`src/rtl/jpeg_frame_wrapper.sv`:
```
// -----------------------------------------------------------------------------
// jpeg_frame_wrapper
//
// Wraps one compressed frame from jfpjc into a complete JFIF byte stream:
//   header bytes from the header EBR, with a 64-byte quantization table from
//   the quant EBR spliced in at QUANT_OFFSET, then the buffered scan bytes,
//   then the EOI marker 0xFF 0xD9. The output is a single registered byte
//   slot with valid/ready backpressure.
//
// Optional feature macro: JPEG_FRAME_BYTE_COUNT_EN
//   defined   -> frame_bytes reports the total bytes (EOI included) of the
//                last completed frame, updated on the frame_done cycle.
//   undefined -> frame_bytes is tied to zero.
//
// Ports:
//   clock, nreset          clock, asynchronous active-low reset
//   frame_start            one-cycle pulse, starts a frame (ignored unless idle)
//   frame_end              one-cycle pulse, compressor has sent its last byte
//   in_valid, in_data      compressor byte strobe and byte (jfpjc hsync/data_out)
//   header_ebr_*           header EBR read port (dout valid 1 cycle after ren)
//   quant_ebr_*            quant-table EBR read port (dout valid 1 cycle after ren)
//   out_valid/ready/data   output byte stream to the downstream sink
//   frame_done             one-cycle pulse after 0xD9 is accepted
//   overflow               sticky, a scan byte was dropped this frame
//   busy                   a frame is in progress
//   frame_bytes            byte count of the last frame (see macro above)
//
// The EBRs are assumed to hold their last read data while ren is low; a
// header read whose byte cannot enter the stalled slot simply waits on dout.
// -----------------------------------------------------------------------------
module jpeg_frame_wrapper #(
    parameter int HEADER_LEN   = 328,
    parameter int HEADER_AW    = 9,
    parameter int QUANT_OFFSET = 25,
    parameter int DATA_W       = 8,
    parameter int FIFO_DEPTH   = 16
) (
    input  logic                 clock,
    input  logic                 nreset,
    input  logic                 frame_start,
    input  logic                 frame_end,
    input  logic                 in_valid,
    input  logic [DATA_W-1:0]    in_data,
    output logic [HEADER_AW-1:0] header_ebr_raddr,
    output logic                 header_ebr_ren,
    input  logic [DATA_W-1:0]    header_ebr_dout,
    output logic [5:0]           quant_ebr_raddr,
    output logic                 quant_ebr_ren,
    input  logic [DATA_W-1:0]    quant_ebr_dout,
    output logic                 out_valid,
    input  logic                 out_ready,
    output logic [DATA_W-1:0]    out_data,
    output logic                 frame_done,
    output logic                 overflow,
    output logic                 busy,
    output logic [31:0]          frame_bytes
);

    localparam int IW        = HEADER_AW + 1;   // index width, can hold HEADER_LEN
    localparam int FAW       = $clog2(FIFO_DEPTH);
    localparam int QUANT_LEN = 64;

    generate
        if (DATA_W != 8) begin : g_bad_data_w
            $error("jpeg_frame_wrapper: DATA_W must be 8");
        end
        if (FIFO_DEPTH < 2 || (FIFO_DEPTH & (FIFO_DEPTH - 1)) != 0) begin : g_bad_depth
            $error("jpeg_frame_wrapper: FIFO_DEPTH must be a power of two >= 2");
        end
    endgenerate

    typedef enum logic [2:0] {
        IDLE,
        HDR,
        BODY,
        EOI0,
        EOI1
    } state_t;

    state_t              state;
    logic [IW-1:0]       issue_idx;     // next header index to read
    logic                rd_pend;       // a header/quant read is waiting to enter the slot
    logic                rd_quant;      // source of the pending read (pipelined select)
    logic                end_latch;     // frame_end seen during this frame

    logic                slot_free;
    logic                xfer;
    logic                start_frame;
    logic [IW-1:0]       rd_idx;
    logic                in_quant;
    logic                hdr_load;
    logic                hdr_issue;
    logic [DATA_W-1:0]   hdr_byte;

    // Scan FIFO: pointers carry one extra MSB to tell full from empty.
    logic [DATA_W-1:0]   fifo_mem [FIFO_DEPTH];
    logic [FAW:0]        wr_ptr;
    logic [FAW:0]        rd_ptr;
    logic                fifo_empty;
    logic                fifo_full;
    logic                fifo_push;
    logic                fifo_pop;
    logic                in_drop;

    always_comb begin
        slot_free   = !out_valid || out_ready;
        xfer        = out_valid && out_ready;
        start_frame = (state == IDLE) && frame_start;

        // The read for header byte 0 is issued on the frame_start cycle itself,
        // so the first byte reaches the slot two cycles after frame_start.
        rd_idx   = (state == IDLE) ? '0 : issue_idx;
        in_quant = (rd_idx >= IW'(QUANT_OFFSET)) &&
                   (rd_idx <  IW'(QUANT_OFFSET + QUANT_LEN));

        // A pending read enters the slot only when the slot is free; a new read
        // is issued only when no read is pending or the pending one leaves now,
        // so dout is never overwritten before it has been used.
        hdr_load  = (state == HDR) && rd_pend && slot_free;
        hdr_issue = start_frame ||
                    ((state == HDR) && (issue_idx < IW'(HEADER_LEN)) &&
                     (!rd_pend || hdr_load));

        header_ebr_ren   = hdr_issue && !in_quant;
        quant_ebr_ren    = hdr_issue && in_quant;
        header_ebr_raddr = header_ebr_ren ? rd_idx[HEADER_AW-1:0] : '0;
        quant_ebr_raddr  = quant_ebr_ren ? 6'(rd_idx - IW'(QUANT_OFFSET)) : '0;
        hdr_byte         = rd_quant ? quant_ebr_dout : header_ebr_dout;

        fifo_empty = (wr_ptr == rd_ptr);
        fifo_full  = (wr_ptr[FAW] != rd_ptr[FAW]) &&
                     (wr_ptr[FAW-1:0] == rd_ptr[FAW-1:0]);
        fifo_pop   = (state == BODY) && !fifo_empty && slot_free;
        // A push into a full FIFO still succeeds when a pop frees a slot now.
        fifo_push  = in_valid && ((state == HDR) || (state == BODY)) &&
                     (!fifo_full || fifo_pop);
        in_drop    = in_valid && !fifo_push;
    end

    assign busy = (state != IDLE);

    // NOTE: storage arrays carry no reset; the pointers alone define contents.
    always_ff @(posedge clock) begin
        if (fifo_push) begin
            fifo_mem[wr_ptr[FAW-1:0]] <= in_data;
        end
    end

    always_ff @(posedge clock or negedge nreset) begin
        if (!nreset) begin
            wr_ptr <= '0;
            rd_ptr <= '0;
        end else if (start_frame) begin
            wr_ptr <= '0;
            rd_ptr <= '0;
        end else begin
            if (fifo_push) wr_ptr <= wr_ptr + 1'b1;
            if (fifo_pop)  rd_ptr <= rd_ptr + 1'b1;
        end
    end

    // NOTE: all state here uses non-blocking assignments so every branch sees
    // the pre-edge values, which the slot/read handshake depends on.
    always_ff @(posedge clock or negedge nreset) begin
        if (!nreset) begin
            state      <= IDLE;
            issue_idx  <= '0;
            rd_pend    <= 1'b0;
            rd_quant   <= 1'b0;
            end_latch  <= 1'b0;
            out_valid  <= 1'b0;
            out_data   <= '0;
            frame_done <= 1'b0;
            overflow   <= 1'b0;
        end else begin
            frame_done <= 1'b0;
            // An accepted byte empties the slot unless a new byte loads below.
            if (xfer) out_valid <= 1'b0;

            if (start_frame)  overflow <= 1'b0;
            else if (in_drop) overflow <= 1'b1;

            case (state)
                IDLE: begin
                    if (start_frame) begin
                        state     <= HDR;
                        issue_idx <= IW'(1);
                        rd_pend   <= 1'b1;
                        rd_quant  <= in_quant;
                        end_latch <= 1'b0;
                    end
                end

                HDR: begin
                    if (frame_end) end_latch <= 1'b1;
                    if (hdr_load) begin
                        out_valid <= 1'b1;
                        out_data  <= hdr_byte;
                    end
                    if (hdr_issue) begin
                        issue_idx <= issue_idx + 1'b1;
                        rd_pend   <= 1'b1;
                        rd_quant  <= in_quant;
                    end else if (hdr_load) begin
                        rd_pend   <= 1'b0;
                    end
                    // Everything issued and loaded, and the slot drains now.
                    if ((issue_idx == IW'(HEADER_LEN)) && !rd_pend && slot_free) begin
                        state <= BODY;
                    end
                end

                BODY: begin
                    if (frame_end) end_latch <= 1'b1;
                    if (fifo_pop) begin
                        out_valid <= 1'b1;
                        out_data  <= fifo_mem[rd_ptr[FAW-1:0]];
                    end else if (end_latch && fifo_empty && slot_free) begin
                        state <= EOI0;
                    end
                end

                EOI0: begin
                    if (!out_valid) begin
                        out_valid <= 1'b1;
                        out_data  <= 8'hFF;
                    end else if (out_ready) begin
                        out_valid <= 1'b1;
                        out_data  <= 8'hD9;
                        state     <= EOI1;
                    end
                end

                EOI1: begin
                    if (xfer) begin
                        frame_done <= 1'b1;
                        state      <= IDLE;
                    end
                end

                default: state <= IDLE;
            endcase
        end
    end

`ifdef JPEG_FRAME_BYTE_COUNT_EN
    logic [31:0] byte_cnt;

    always_ff @(posedge clock or negedge nreset) begin
        if (!nreset) begin
            byte_cnt    <= '0;
            frame_bytes <= '0;
        end else begin
            if (start_frame)  byte_cnt <= '0;
            else if (xfer)    byte_cnt <= byte_cnt + 32'd1;
            // The accepted 0xD9 is counted here, one ahead of byte_cnt.
            if ((state == EOI1) && xfer) frame_bytes <= byte_cnt + 32'd1;
        end
    end
`else
    assign frame_bytes = '0;
`endif

endmodule

```
`config.mk`:
```
export PLATFORM = ihp-sg13g2
export DESIGN_NAME = jpeg_frame_wrapper
export DESIGN_NICKNAME = d
export VERILOG_FILES = /design/src/rtl/jpeg_frame_wrapper.sv
export SDC_FILE = /design/constraint.sdc
export NUM_CORES = 1
export LEC_CHECK = 0
export BUFFER_PORTS_ARGS = -buffer_cell sg13g2_buf_4
export CAP_MARGIN = 0
export CORE_ASPECT_RATIO = 2
export CORE_UTILIZATION = 42
export CTS_CLUSTER_DIAMETER = 120
export DETAILED_ROUTE_END_ITERATION = 7
export SLEW_MARGIN = 20
export SYNTH_ARGS = -nofsm -noshare
export SYNTH_HDL_FRONTEND = slang
export SYNTH_SLANG_ARGS = --single-unit
```
`constraint.sdc`:
```
create_clock -name clock -period 2.95 [get_ports clock]
set_clock_uncertainty 0.15 [all_clocks]
set_input_delay 0.295 -clock clock [delete_from_list [all_inputs] [get_ports clock]]
set_output_delay 0.295 -clock clock [all_outputs]
set_load 0.1 [all_outputs]
```
==> results.ini, run 1 <==
[floorplanning]
floorplan.rows = 71
die_w_um = 170.7
die_area_mm2 = 0.05233
ios = 91
start_util_pct = 42.61
dieHeight_um = 306.5
core_area_mm2 = 0.03633
nWellTaps = 0

[route]
route.antenna.remaining_nets = 0
routed_via_density = 5.999
first_iter_violations = 275
drt-total-wl_um = 30870
drc = 0
wl_metal3_um = 11530
routed-wl-metal4_um = 1485
first_pass_iters = 4
vias = 5843
wl_metal2_um = 17860
avgRoutedWirePerCell_um = 31.70

[yosys]
synth.largest_area_cell = dfrbpq_1
synthFlopType = dfrbpq_1
synth_top_area_share_pct = 52.22
ys_types = 34
synth_area_mm2 = 0.01548
synth_area_leaders = dfrbpq_1 (52%), mux2_1 (18%), mux4_1 (6.6%)
syn_area_per_cell_um2 = 21.12
yosysSeqAreaShare_pct = 52.22
synth_cells = 733
ys_warn_count = 1
ys_ff_latch = 165

[cells_and_area]
nets = 1001
diodes = 0
drive_gt1_share_pct = 11.70
syn2layout_area_growth_pct = 20.79
fill_cells = 1990
design_area_mm2 = 0.01870

[sta]
tns_ns = 0
rsz0062_at_grt = no
post-route-period-util_pct = 90.37
timing.fmax_mhz = 375.1
maxSlewViolCount = 0
setup_viol_count_final = 0
slew_headroom_pct = 63.74
post-route-min-period_ns = 2.666
final_hold_viol_count = 0
worstMarginPinSlew_ns = 0.9093
fanout_violations = 1
fin_ws_ns = 0.2840

[global_route]
grt_max_degree = 17
antenna_found_initial = 0
grt_pass1_vias = 5990
track_usage_pct = 8.052
grt_pass1_wl_um = 45840
grt_remaining_overflow = 0

[placement]
gp_congestion = 0.4535
dp_slack_ns = 0.6562
place_area_mm2 = 0.01700
portBuffers = 58
place.detailed.hpwl_um = 23950

[clocking]
insertion_delay_ns = 0.37
clockRootBuffer = buf_8
cts.clk_slew.worst_paths_ns = 0.03
cts_resized = 0
cts_tree = built
cts_buffers = 49
htree_levels = 5
clock_sinks = 165
cts_buffer_depth = 3

[outcome]
status = finished, violations left
violations = fanout limit

[worst_setup_path]
worstSetupPathType = primary input to output port
critical_path_buf_inv_count = 4
max_stage_delay_ns = 0.35
path_cells = dlygate4sd3_1 -> buf_4 -> nor2b_1 -> buf_1 -> a221oi_1 -> and4_1 -> nor2_1 -> nand2b_1 -> a21oi_1 -> buf_4
cp-startpoint = out_ready
r2r-start = state[1]
endpoint_kind = output port
critPathTopFamily = buffers and inverters
path_max_fanout = 8
path_depth = 10
r2r_cells = 8
cp_slowest_cell = dlygate4sd3_1
worstPathRequired_ns = 2.51
cp.arrival_ns = 2.22
crit_path_frequent_cell = buf_4
cp-start-kind = primary input

[run]
max_cap_violations = 0

[pwr]
vdd_drop_max_mv = 3.843
p_per_area_mw_per_mm2 = 297.8
p_leak_nw = 1220

[min_path]
holdPathStages = 4
worstHoldStart = frame_end
min_path_type = primary input to flop

==> metrics by stage <==
step                      hold WS, ns  cells  utilization (%)  power (W)
after floorplan                0.1158    891                -   0.003195
after global placement         0.1292    910            46.80   0.003232
after CTS                    0.003117    974            51.47   0.005581
final                         0.04441    974            51.47   0.005569
after detailed placement       0.1366    910            46.80   0.003232
after global routing          0.02581    974            51.47   0.005702
==> worst min-delay path, delay by kind of cell <==
| kind | cells | cell delay (ns) |
|---|---|---|
| buffers and inverters | 1 | 0.05 |
| AOI/OAI and AO/OA | 2 | 0.11 |
| and+or+nand+nor | 1 | 0.06 |
==> synthesized netlist by cell type (7+ instances only) <==
cell type and count:
dfrbpq_1 165, mux2_1 156, buf_1 73, nor2_1 48
o21ai_1 39, mux4_1 27, nand2_1 25, buf_2 21
a21oi_1 19, nor2b_1 16, and2_1 15, xor2_1 14
inv_1 13, nand3_1 13, nand4_1 13, nand2b_1 12
buf_4 9, nor3_1 9, xnor2_1 7
==> worst paths after layout <==
kind / to / slack [ns]
min in group asynchronous: out_data[3] / 0.39
hold / removal: end_latch / 0.04
setup reg to reg: fifo_mem[5][1] / 0.62
hold reg to reg: issue_idx[9] / 0.15
setup / recovery: quant_ebr_raddr[5] / 0.28
max in group asynchronous: rd_ptr[1] / 1.76
==> sequential cells by signal (all words and copies together), names as in the netlist <==
name and count:
fifo_mem 128, issue_idx 10, out_data 8, rd_ptr 5
wr_ptr 5, state 3, end_latch 1, frame_done 1
out_valid 1, overflow 1, rd_pend 1, rd_quant 1
==> where the power goes <==
group | internal, W | total, W | switching (W)
Clock | 0.00161 | 0.00235 | 0.000736
Combinational | 0.0000424 | 0.000194 | 0.000152
Sequential | 0.00302 | 0.00303 | 0.00000441
Total | 0.00468 | 0.00557 | 0.000891
==> cells in the final DEF (no fill, tap or decap), drive strengths merged <==
master	n
nor4	4
tiehi	128
nand4	13
a21o	3
o21ai	39
buf	176
inv	18
nand2	25
nand3	13
nor3	9
a221oi	5
and2	15
mux2	156
mux4	27
dlygate4sd3	10
and3	2
nor2	51
xnor2	7
nand3b	1
tielo	32
or3	2
a21oi	19
nand2b	12
or2	5
a22oi	5
nor2b	16
dfrbpq	165
and4	2
xor2	14
==> what timing repair did <==
action,4_1_cts,5_1_grt
hold endpoints to repair,20,0
hold buffers,10,0
setup buffers,0,0
==> routing by layer <==
layer / up-vias / track usage, % / part of all wire [%]
Metal1: 3019 / - / -
Metal2: 2657 / 22.41 / 58
Metal3: 167 / 10.35 / 37
Metal4: 0 / 0.6945 / 4.8
Metal5: - / 0 / 0
==> logic make-up (layout without fill, tap and decap cells) <==
logic type | count (synthesis) | after routing | synth area share (%)
compound gates | 71 | 71 | 4.465
xor+xnor | 21 | 21 | 1.969
buf+inv | 121 | 204 | 6.717
flops | 165 | 165 | 52.22
mux | 183 | 183 | 24.93
other cells | 2 | 160 | 0.09378
simple gates | 170 | 170 | 9.600
==> final cells by class <==
cell class	count	area, µm²	share of cell area [%]
Sequential cell	165	8083	43.23
Multi-Input combinational cell	445	6341	33.92
Timing Repair Buffer	137	1510	8.074
Clock buffer	49	1504	8.045
Tie cell	160	1161	6.211
Inverter	13	70.76	0.3785
Clock inverter	5	27.22	0.1456
Note: power is estimated with default switching activity, not from simulation.
==> run 2: changes to the inputs <==
Settings changed: BUFFER_PORTS_ARGS -buffer_cell sg13g2_buf_4 to -buffer_cell sg13g2_buf_2.
==> run 2 against run 1 <==
Against the previous run:
- the flow still finishes with violations (fanout limit)
- maximum frequency rose by 0.53%
- sequential cell count did not move
- clock power barely moved
- power rose by 0.14%
- non-clock buffer count fell by 5
- sequential share of layout area rose by 0.84 points
- wire length rose by 1.3%
- global-route usage rose by 0.096 points
- final area fell by 1.9%
- count of clock-buffer cells in the layout did not move
- utilization fell by 0.98 points
- worst hold slack got worse by 0.015 ns
- critical path type unchanged
- largest power group unchanged
==> results.ini, run 2 (synthesis gave the netlist of run 1 again) <==
[placement]
portBuffers = 58
dp_slack_ns = 0.6087
place.detailed.hpwl_um = 24090
gp_congestion = 0.4500

[pwr]
switchingPower_w = 0.0009080
p_total_w = 0.005577
p_leak_nw = 1237
p_comb_share_pct = 3.3
p_int_w = 0.004668
p_per_area_mw_per_mm2 = 304.1
clkPwrFrac_pct = 42.4
p_seq_share_pct = 54.3
swShare_pct = 16.28
vdd_drop_max_mv = 6.918

[cells_and_area]
drive_gt1_share_pct = 11.56
diodes = 0
final_common_cell = dfrbpq_1
nets = 996
syn2layout_area_growth_pct = 18.50
final_cell_mix = dfrbpq_1 (165), mux2_1 (156), tiehi (128), buf_1 (64), buf_2 (58)
largest_reg_flops = 128

[global_route]
grt_max_degree = 17
grt_pass1_vias = 5801
grt_pass1_wl_um = 45630
grt_remaining_overflow = 0
antenna_found_initial = 0
track_usage_pct = 8.148

[route]
vias = 5845
first_iter_violations = 341
drc = 0
wl_metal3_um = 11310
wl_metal2_um = 19140
routed-wl-metal4_um = 835
route.antenna.remaining_nets = 0
first_pass_iters = 4
drt-total-wl_um = 31290
routed_via_density = 6.032
avgRoutedWirePerCell_um = 32.29

[floorplanning]
floorplan.rows = 71
ios = 91
die_w_um = 170.7
nWellTaps = 0
dieHeight_um = 306.5
core_area_mm2 = 0.03633
die_area_mm2 = 0.05233
start_util_pct = 42.61

[sta]
post-route-period-util_pct = 89.89
post-route-min-period_ns = 2.652
maxSlewViolCount = 0
final_hold_viol_count = 0
setup_viol_count_final = 0
fanout_violations = 1
tns_ns = 0
fin_ws_ns = 0.2981
slew_headroom_pct = 61.08
timing.fmax_mhz = 377.1
worstMarginPinSlew_ns = 0.9759
rsz0062_at_grt = no

[clocking]
insertion_delay_ns = 0.38
cts_buffer_depth = 3
cts_buffers = 49
cts.clk_slew.worst_paths_ns = 0.03
htree_levels = 5
cts_tree = built
clock_sinks = 165
clockRootBuffer = buf_8
cts_setup_buffers = 0

[worst_setup_path]
r2r_cells = 8
endpoint_kind = output port
critical_path_buf_inv_count = 4
cp-start-kind = primary input
critPathTopFamily = buffers and inverters
cp_slowest_cell = dlygate4sd3_1
max_stage_delay_ns = 0.35
crit_path_frequent_cell = buf_2
cp.arrival_ns = 2.21
path_max_fanout = 8
r2r_slack_ns = 0.60
path_depth = 10
worstSetupPathType = primary input to output port
path_cells = dlygate4sd3_1 -> buf_2 -> nor2b_1 -> buf_1 -> a221oi_1 -> and4_1 -> nor2_1 -> nand2b_1 -> a21oi_1 -> buf_2
worstPathRequired_ns = 2.51

[outcome]
status = finished, violations left
violations = fanout limit

[run]
max_cap_violations = 0

[min_path]
min_path_type = primary input to flop
holdPathStages = 2

run 2: changes by cell type in the layout (fill, tap and decap cells not counted), sizes merged:
| cell | change |
|---|---|
| buf | -5 |
run 2: routing by layer:
| metal | GRT usage (%) | share of wire, % |
|---|---|---|
| Metal2 | 23.44 | 61 |
| Metal3 | 10.18 | 36 |
| Metal4 | 0.3049 | 2.7 |
| Metal5 | 0 | 0 |
run 2: timing repair:
action,CTS,global route
endpoints found under the hold margin,24,2
hold buffers,9,1
gates resized for setup,0,0
run 2: path summary, 6_finish.rpt:
check / start / to
max reg2reg: state[1] / fifo_mem[3][0]
max in group asynchronous: nreset / rd_ptr[2]
min reg2reg: issue_idx[9] / issue_idx[9]
max: out_ready / quant_ebr_raddr[5]
min: in_data[3] / fifo_mem[8][3]
min in group asynchronous: nreset / frame_done
run 2: worst reg2reg max path, stage delays in order (launching register included):
cell      delay [ns]
dfrbpq_1        0.24
buf_1           0.14
xor2_1          0.12
and3_1          0.16
inv_1           0.07
nor2_2          0.16
buf_1           0.16
nand4_1         0.76
mux2_1          0.28
run 2: final cells by class:
type / instances / area, µm²
flip-flops and latches: 165 / 8083
inverters: 13 / 70.76
multi-input cells: 445 / 6341
clock inverters: 5 / 27.22
clock buffers: 49 / 1504
repair buffers: 132 / 1154
fillers: 1991 / 17990
tie cells: 160 / 1161
run 2: power groups by stage:
stage | Combinational, W | Clock [W] | Sequential (W)
2_1_floorplan | 0.000135 | 0 | 0.00306
3_3_place_gp | 0.000173 | 0 | 0.00305
3_5_place_dp | 0.000173 | 0 | 0.00305
4_1_cts | 0.000180 | 0.00238 | 0.00303
5_1_grt | 0.000199 | 0.00248 | 0.00302
6_report | 0.000186 | 0.00237 | 0.00303
run 2: metrics by stage:
stage / util, % / cell area (µm²) / hold WS [ns] / cells
CTS: 50.44 / 18330 / 0.0006440 / 968
detailed placement: 45.82 / 16650 / 0.1298 / 905
floorplan: - / 16630 / 0.1158 / 891
global placement: 45.82 / 16650 / 0.1266 / 905
finish: 50.49 / 18340 / 0.02904 / 969
global route: 50.49 / 18340 / 0.008627 / 969
